==> src/rtl/y86_pkg.sv <==
// Shared Y86-64 definitions: status codes, register indices and write-back state encoding.
package y86_pkg;

    localparam logic [2:0] STAT_AOK = 3'd1;
    localparam logic [2:0] STAT_ADR = 3'd2;
    localparam logic [2:0] STAT_INS = 3'd3;
    localparam logic [2:0] STAT_HLT = 3'd4;

    localparam logic [3:0] RRAX  = 4'h0;
    localparam logic [3:0] RRCX  = 4'h1;
    localparam logic [3:0] RRDX  = 4'h2;
    localparam logic [3:0] RRBX  = 4'h3;
    localparam logic [3:0] RRSP  = 4'h4;
    localparam logic [3:0] RRBP  = 4'h5;
    localparam logic [3:0] RRSI  = 4'h6;
    localparam logic [3:0] RRDI  = 4'h7;
    localparam logic [3:0] RNONE = 4'hF;

    typedef enum logic {
        ST_RUN  = 1'b0,
        ST_HALT = 1'b1
    } wb_state_t;

    // Any status outside the defined fault codes is reported as an invalid instruction.
    function automatic logic [2:0] fault_stat(input logic [2:0] s);
        return (s == STAT_ADR || s == STAT_INS || s == STAT_HLT) ? s : STAT_INS;
    endfunction

endpackage

==> src/rtl/y86_regfile.sv <==
// Architectural register file: NREGS x 64 bits, two asynchronous read ports,
// two synchronous write ports with the M port winning an address conflict.
module y86_regfile #(
    parameter int NREGS = 15
) (
    input  logic        clk,
    input  logic        rst,
    input  logic        we_e,
    input  logic [3:0]  addr_e,
    input  logic [63:0] data_e,
    input  logic        we_m,
    input  logic [3:0]  addr_m,
    input  logic [63:0] data_m,
    input  logic [3:0]  raddr_a,
    input  logic [3:0]  raddr_b,
    output logic [63:0] rdata_a,
    output logic [63:0] rdata_b
);

    logic [63:0] regs_reg [NREGS];
    logic [63:0] rd_tbl   [16];

    genvar gi;
    generate
        for (gi = 0; gi < NREGS; gi++) begin : g_reg
            always_ff @(posedge clk) begin
                if (rst) begin
                    regs_reg[gi] <= '0;
                end else if (we_m && addr_m == 4'(gi)) begin
                    regs_reg[gi] <= data_m;
                end else if (we_e && addr_e == 4'(gi)) begin
                    regs_reg[gi] <= data_e;
                end
            end
        end

        // Unimplemented indices (including RNONE) read as zero.
        for (gi = 0; gi < 16; gi++) begin : g_rd
            if (gi < NREGS) begin : g_live
                assign rd_tbl[gi] = regs_reg[gi];
            end else begin : g_zero
                assign rd_tbl[gi] = '0;
            end
        end
    endgenerate

    assign rdata_a = rd_tbl[raddr_a];
    assign rdata_b = rd_tbl[raddr_b];

endmodule

==> src/rtl/writeback_regfile.sv <==
// SEQ write-back stage: gates register commits on AOK status, latches the first
// fault into a sticky halt state and counts retired instructions.
module writeback_regfile
    import y86_pkg::*;
#(
    parameter int NREGS = 15,
    parameter int CNT_W = 64
) (
    input  logic             clk,
    input  logic             rst,
    input  logic             wb_valid,
    input  logic [2:0]       stat_in,
    input  logic [3:0]       dstE,
    input  logic [3:0]       dstM,
    input  logic [63:0]      valE,
    input  logic [63:0]      valM,
    input  logic [3:0]       srcA,
    input  logic [3:0]       srcB,
    output logic [63:0]      valA,
    output logic [63:0]      valB,
    output logic [2:0]       stat_out,
    output logic             halted,
    output logic [CNT_W-1:0] retired
);

    wb_state_t        state_reg, state_next;
    logic [2:0]       stat_reg, stat_next;
    logic [CNT_W-1:0] retired_reg, retired_next;
    logic             commit;

    always_ff @(posedge clk) begin
        if (rst) begin
            state_reg   <= ST_RUN;
            stat_reg    <= STAT_AOK;
            retired_reg <= '0;
        end else begin
            state_reg   <= state_next;
            stat_reg    <= stat_next;
            retired_reg <= retired_next;
        end
    end

    always_comb begin
        state_next   = state_reg;
        stat_next    = stat_reg;
        retired_next = retired_reg;
        commit       = 1'b0;
        if (state_reg == ST_RUN && wb_valid) begin
            if (stat_in == STAT_AOK) begin
                commit       = 1'b1;
                retired_next = retired_reg + CNT_W'(1);
            end else begin
                stat_next  = fault_stat(stat_in);
                state_next = ST_HALT;
            end
        end
    end

    y86_regfile #(
        .NREGS(NREGS)
    ) u_regfile (
        .clk     (clk),
        .rst     (rst),
        .we_e    (commit && dstE != RNONE),
        .addr_e  (dstE),
        .data_e  (valE),
        .we_m    (commit && dstM != RNONE),
        .addr_m  (dstM),
        .data_m  (valM),
        .raddr_a (srcA),
        .raddr_b (srcB),
        .rdata_a (valA),
        .rdata_b (valB)
    );

    assign stat_out = stat_reg;
    assign halted   = (state_reg == ST_HALT);
    assign retired  = retired_reg;

endmodule
==> config.mk <==
export PLATFORM = ihp-sg13g2
export DESIGN_NAME = writeback_regfile
export DESIGN_NICKNAME = d
export VERILOG_FILES = /design/src/rtl/y86_pkg.sv /design/src/rtl/y86_regfile.sv /design/src/rtl/writeback_regfile.sv
export SDC_FILE = /design/constraint.sdc
export NUM_CORES = 2
export LEC_CHECK = 0
export BUFFER_PORTS_ARGS = -buffer_cell sg13g2_buf_2
export CORE_MARGIN = 20
export CORE_UTILIZATION = 40
export DETAILED_ROUTE_END_ITERATION = 16
export GPL_TIMING_DRIVEN = 1
export PLACE_DENSITY = 0.67
export SLEW_MARGIN = 30
export SYNTH_ARGS = -nofsm -noshare
export SYNTH_HDL_FRONTEND = slang
export SYNTH_SLANG_ARGS = --single-unit
==> constraint.sdc <==
create_clock -name clk -period 1.3 [get_ports clk]
set_input_delay 0.195 -clock clk [delete_from_list [all_inputs] [get_ports clk]]
set_output_delay 0.195 -clock clk [all_outputs]
set_load 0.1 [all_outputs]
==> After elaboration in Yosys (flattened, before gate mapping) <==
Memory sizes are Yosys's and may differ from the RTL's.
Index checks and enable logic that the tools add are counted.
{ "classes": {"n_addsub": 1, "n_lt_le_gt_ge": 2, "n_eq_ne": 34, "muxes": 146, "bitwise": 34, "n_reduce_logical": 39} }
{ "ops": {"columns": ["cell", "n"], "rows": [
  ["2-to-1 mux 64 bit", 34],
  ["binary-select mux 64 bit (select 4 bit)", 2],
  ["2-to-1 mux 1 bit", 109],
  ["adder 64 x 1 -> 64 bit (second input constant)", 1],
  ["equality test 4 bit (second input constant)", 14],
  ["logical AND 1 bit", 33],
  ["equality test 4 x 3 -> 1 bit (second input constant)", 8],
  ["bitwise OR 1 bit", 30],
  ["equality test 4 x 2 -> 1 bit (second input constant)", 4],
  ["greater-or-equal comparator 5 bit (second input constant)", 2],
  ["NOT 4 -> 5 bit", 2],
  ["equality test 4 x 1 -> 1 bit (second input constant)", 2],
  ["logical NOT 4 bit", 2],
  ["inequality test 4 bit (second input constant)", 2],
  ["equality test 3 x 2 -> 1 bit (second input constant)", 2],
  ["AND reduction 2 bit", 2],
  ["equality test 3 x 1 -> 1 bit (second input constant)", 1],
  ["equality test 3 bit (second input constant)", 1],
  ["2-to-1 mux 3 bit", 1],
  ["logical OR 1 bit", 2],
  ["NOT 1 bit", 2]
]} }
{ "word_totals": {"regBits": 68, "ram_bits": 960, "input_bits": 150, "output_inout_bits": 196, "wordCells": 260, "n_memories": 1} }
{ "mem_list": {"columns": ["name", "depth", "width", "rd", "rd_clocked_by_memory_dff", "wr", "line_no", "rtl"], "rows": [
  ["u_regfile.regs_reg", 15, 64, 15, 0, 15, "y86_regfile.sv:20", "logic [63:0] regs_reg [NREGS];"]
]} }

==> Longest topological paths before layout <==
{ "depth": {"depth_word": 10, "depth_mapped": 11, "mapped_depth_nobuf": 5} }

==> By module <==
From an unflattened synthesis, not the netlist that was laid out.
{ "unflattened": {"hier_cells": 8138, "hier_area_um2": 134960.4} }
{ "by_module_without_submodules": {"columns": ["mod", "n_inst", "cells_per_inst", "area_each_um2", "seq_area_each_um2"], "rows": [
  ["y86_regfile", 1, 7717, 128065.7, 47029.2],
  ["writeback_regfile", 1, 421, 6894.7, 3331.2]
]} }

==> Worst setup path after synthesis <==
No wires, ideal clock.
{ "synth_path": {"path_kind": "input port to output port", "from": "in srcA[2]", "to": "out valA[44]", "arrival_ps": 1707, "required_time_ps": 1105, "path_slack_ps": -602, "path_stages": 7, "n_path_buf": 3, "path_cell_list": "buf_1 -> buf_2 -> buf_1 -> mux4_1 -> mux2_1 -> nor2_1 -> a21oi_1"} }
{ "synth_between": {"elab_chain_len": 4} }
{ "synth_rtl": {"columns": ["item", "line_no", "rtl"], "rows": [
  ["from (decl)", "writeback_regfile.sv:17", "input logic [3:0] srcA,"],
  ["NOT 4 -> 5 bit (not written as such)", "y86_regfile.sv:47", "assign rdata_a = rd_tbl[raddr_a];"],
  ["binary-select mux 64 bit (select 4 bit)", "y86_regfile.sv:47", null],
  ["2-to-1 mux 64 bit (not written as such) (2 in a row)", "y86_regfile.sv:47", null],
  ["to (decl)", "writeback_regfile.sv:19", "output logic [63:0] valA,"]
]} }
No other way between the ends. The select of a mux whose other input is x is not followed.

==> results.sh <==
export IMPL_ys_top_cells_by_area="dfrbpq_1 (43%), mux4_1 (15%), o21ai_1 (6.1%)"
export IMPL_worstSetupPathType="reg -> reg"
export IMPL_max_slew_margin_rel=0.8689
export IMPL_synth_top_area_frac=0.4293
export IMPL_cellLeakagePower_nw=9354
export IMPL_nets=9405
export IMPL_wl_per_cell_um=42.11
export IMPL_setup_ws_ns=-0.3585
export IMPL_wl_metal2_mm=180.8
export IMPL_finalCriticalPeriod_ns=1.659
export IMPL_drv_fanout=1
export IMPL_hp_class="in -> reg"
export IMPL_hold_viol_final=0
export IMPL_clk_latency_ns=0.43
export IMPL_reg2reg_slack_ns=-0.36
export IMPL_rsz0062_at_grt="yes"
export IMPL_drt_iter0_drc=5787
export IMPL_maxSlewViolCount=0
export IMPL_worstReg2RegEnd="u_regfile.regs_reg[0][481]$_DFFE_PP_"
export IMPL_overflow=0
export IMPL_io_buffers=345
export IMPL_netlist_instances=6638
export IMPL_synth_top_flop_cell="dfrbpq_1"
export IMPL_worstRegToRegCells=11
export IMPL_hpwl_mm=296.6
export IMPL_start_kind="flop"
export IMPL_p_total_mw=82.34
export IMPL_routed_wirelength_mm=389.8
export IMPL_min_to="u_regfile.regs_reg[1][58]$_SDFFCE_PN0P_"
export IMPL_timing_critical_path_buf_inv=7
export IMPL_antenna_found_initial=2
export IMPL_core_um2=290600
export IMPL_fmax_mhz=602.9
export IMPL_crit_path_end_kind="flop"
export IMPL_path_clk_slew_ns=0.03
export IMPL_htree_levels=5
export IMPL_clkSinkCount=1028
export IMPL_ir_drop_v=0.02039
export IMPL_clock_root_buffer="buf_16"
export IMPL_hold_depth=4
export IMPL_period_share=1.276
export IMPL_final_common_cell="tiehi"
export IMPL_fillers=13960
export IMPL_worstPathArrival_ns=1.94
export IMPL_gp_congestion=0.5536
export IMPL_largest_reg_flops=960
export IMPL_avgSynthCellArea_um2=17.68
export IMPL_finalSetupViolCount=1139
export IMPL_mostFrequentLayoutCells="tiehi (1028), o21ai_1 (791), nand2_1 (759), buf_1 (688)"
export IMPL_crit_required_ns=1.58
export IMPL_path_max_fanout=8
export IMPL_via_per_inst=7.066
export IMPL_initial_core_util=0.4037
export IMPL_power_density_nw_per_um2=484.1
export IMPL_postPlaceCellArea_um2=147400
export IMPL_row_count=142
export IMPL_crit_family="buffers and inverters"
export IMPL_violations="fanout limit, setup timing"
export IMPL_grt_max_degree=17
export IMPL_synth_area_um2=117300
export IMPL_die_height_um=581.6
export IMPL_fin_hold_ws_ns=0.09762
export IMPL_grt_usage=0.1391
export IMPL_seq_area_frac_synth=0.4293
export IMPL_cpMaxStageDelayCell="nor4_2"
export IMPL_syn_to_final_growth_pct=44.96
export IMPL_cts_tree="done"
export IMPL_io_pins=346
export IMPL_stdcell_area_um2=170100
export IMPL_synth_area_leader_cell="dfrbpq_1"
export IMPL_yosys_warnings=2
export IMPL_ys_ff_latch=1028
export IMPL_wl_metal3_mm=165.9
export IMPL_drtPass1Iterations=5
export IMPL_n_tap_cell=0
export IMPL_worst_pin_slew_ns=0.3286
export IMPL_dieArea_um2=338300
export IMPL_drive_above_1_share=0.2727
export IMPL_grt_first_pass_wirelength_mm=534.5
export IMPL_r2r_start="halted$_SDFFE_PP0P_"
export IMPL_drc_errors=0
export IMPL_netlist_cell_type_count=34
export IMPL_ant_nets=0
export IMPL_drv_cap=0
export IMPL_top_layer="Metal5"
export IMPL_min_delay_start="valE[58]"
export IMPL_routed_wl_metal4_mm=41.83
export IMPL_cts_made_buffers=178
export IMPL_worstPathCellList="nand2b_2 -> buf_8 -> buf_16 -> nor4_2 -> buf_2 -> buf_1 -> nand3_1 -> buf_1 -> buf_4 -> buf_8 -> o21ai_1"
export IMPL_via_count=65408
export IMPL_grt_pass1_vias=61568
export IMPL_status="finished with violations"
export IMPL_clk_path_buf_depth=4
export IMPL_die_w_um=581.6
export IMPL_skew_ns=0.02092
export IMPL_cpPeakStageDelay_ns=0.23
==> metal layers <==
layer   track usage  vias up
Metal1            -    29756
Metal2       0.3257    31294
Metal3       0.2190     4235
Metal4      0.02304      123
Metal5    0.0002488        -
==> cell families (layout without fill, tap and decap cells) <==
family	after synthesis	count (layout)	share of synthesized area
AND/OR/NAND/NOR	2155	2155	0.1557
AO/OA/AOI/OAI	1659	1659	0.1404
multiplexers	727	727	0.1887
flip-flops	1028	1028	0.4293
buffers and inverters	1047	2638	0.08324
XOR/XNOR	21	21	0.002598
other	1	1029	0.00006187
==> worst max path at each step <==
stage | startpoint | end | cells past startpoint
final | halted$_SDFFE_PP0P_ | u_regfile.regs_reg[0][481]$_DFFE_PP_ | 11
after global routing | halted$_SDFFE_PP0P_ | u_regfile.regs_reg[1][180]$_DFFE_PP_ | 10
after CTS | u_regfile.regs_reg[1][128]$_DFFE_PP_ | valB[0] | 6
after detailed placement | srcB[2] | valB[61] | 9
after global placement | wb_valid | u_regfile.regs_reg[1][374]$_DFFE_PP_ | 10
after floorplan | retired[1]$_SDFFE_PP0P_ | retired[55]$_SDFFE_PP0P_ | 9
==> worst reg2reg max path: cells and delay by family (launching register included) <==
kind,cells,stage delay [ns]
and+or+nand+nor,3,0.47
AOI/OAI and AO/OA,1,0.10
buffers and inverters,7,0.76
DFF,1,0.18
==> per-stage QoR <==
stage / TNS, ns / setup WS [ns] / cells / utilization
after detailed placement: -479.73 / -0.9816 / 8670 / 0.5072
final: -260.51 / -0.3585 / 9257 / 0.5852
after global routing: -386.81 / -0.5272 / 9257 / 0.5852
after floorplan: -116.37 / -0.2318 / 7665 / -
after global placement: -457.38 / -0.7601 / 8661 / 0.5070
after CTS: -283.67 / -0.4006 / 9061 / 0.5566
==> cell usage after synthesis, drive strengths merged, types with 5 or more instances <==
library cell	number
a21o	65
nand2b	135
nor3	91
nand4	93
mux2	279
buf	894
or3	15
and2	17
a22oi	641
or2	5
xnor2	8
mux4	448
nor4	27
dfrbpq	1028
inv	153
or4	5
nor2b	159
a21oi	153
and3	8
a221oi	9
nor2	125
xor2	13
and4	10
o21ai	791
nand2	927
nand3	535
==> where the power goes <==
part	internal, mW	switching [mW]
sequential	43.0	0.0637
clock	20.1	10.7
combinational	4.25	4.16
==> layout make-up <==
class | instances | area, µm² | area share
Antenna cell | 1 | 5.443 | 0.00003200
Clock buffer | 179 | 8119 | 0.04774
Clock inverter | 2 | 14.52 | 0.00008534
Inverter | 153 | 832.8 | 0.004896
Multi-Input combinational cell | 4562 | 59030 | 0.3471
Sequential cell | 1028 | 51060 | 0.3002
Tie cell | 1028 | 7461 | 0.04387
Timing Repair Buffer | 2304 | 43560 | 0.2561
==> timing repair <==
action                                  4_1_cts  5_1_grt
hold buffers                                112        3
endpoints found under the hold margin       430        6
endpoints found under the setup margin     1160     1187
setup buffers                               102      221
gates resized for setup                     471      868
pin swaps                                   236      475
gates cloned                                  0        0
(Power assumes the default switching activity.)
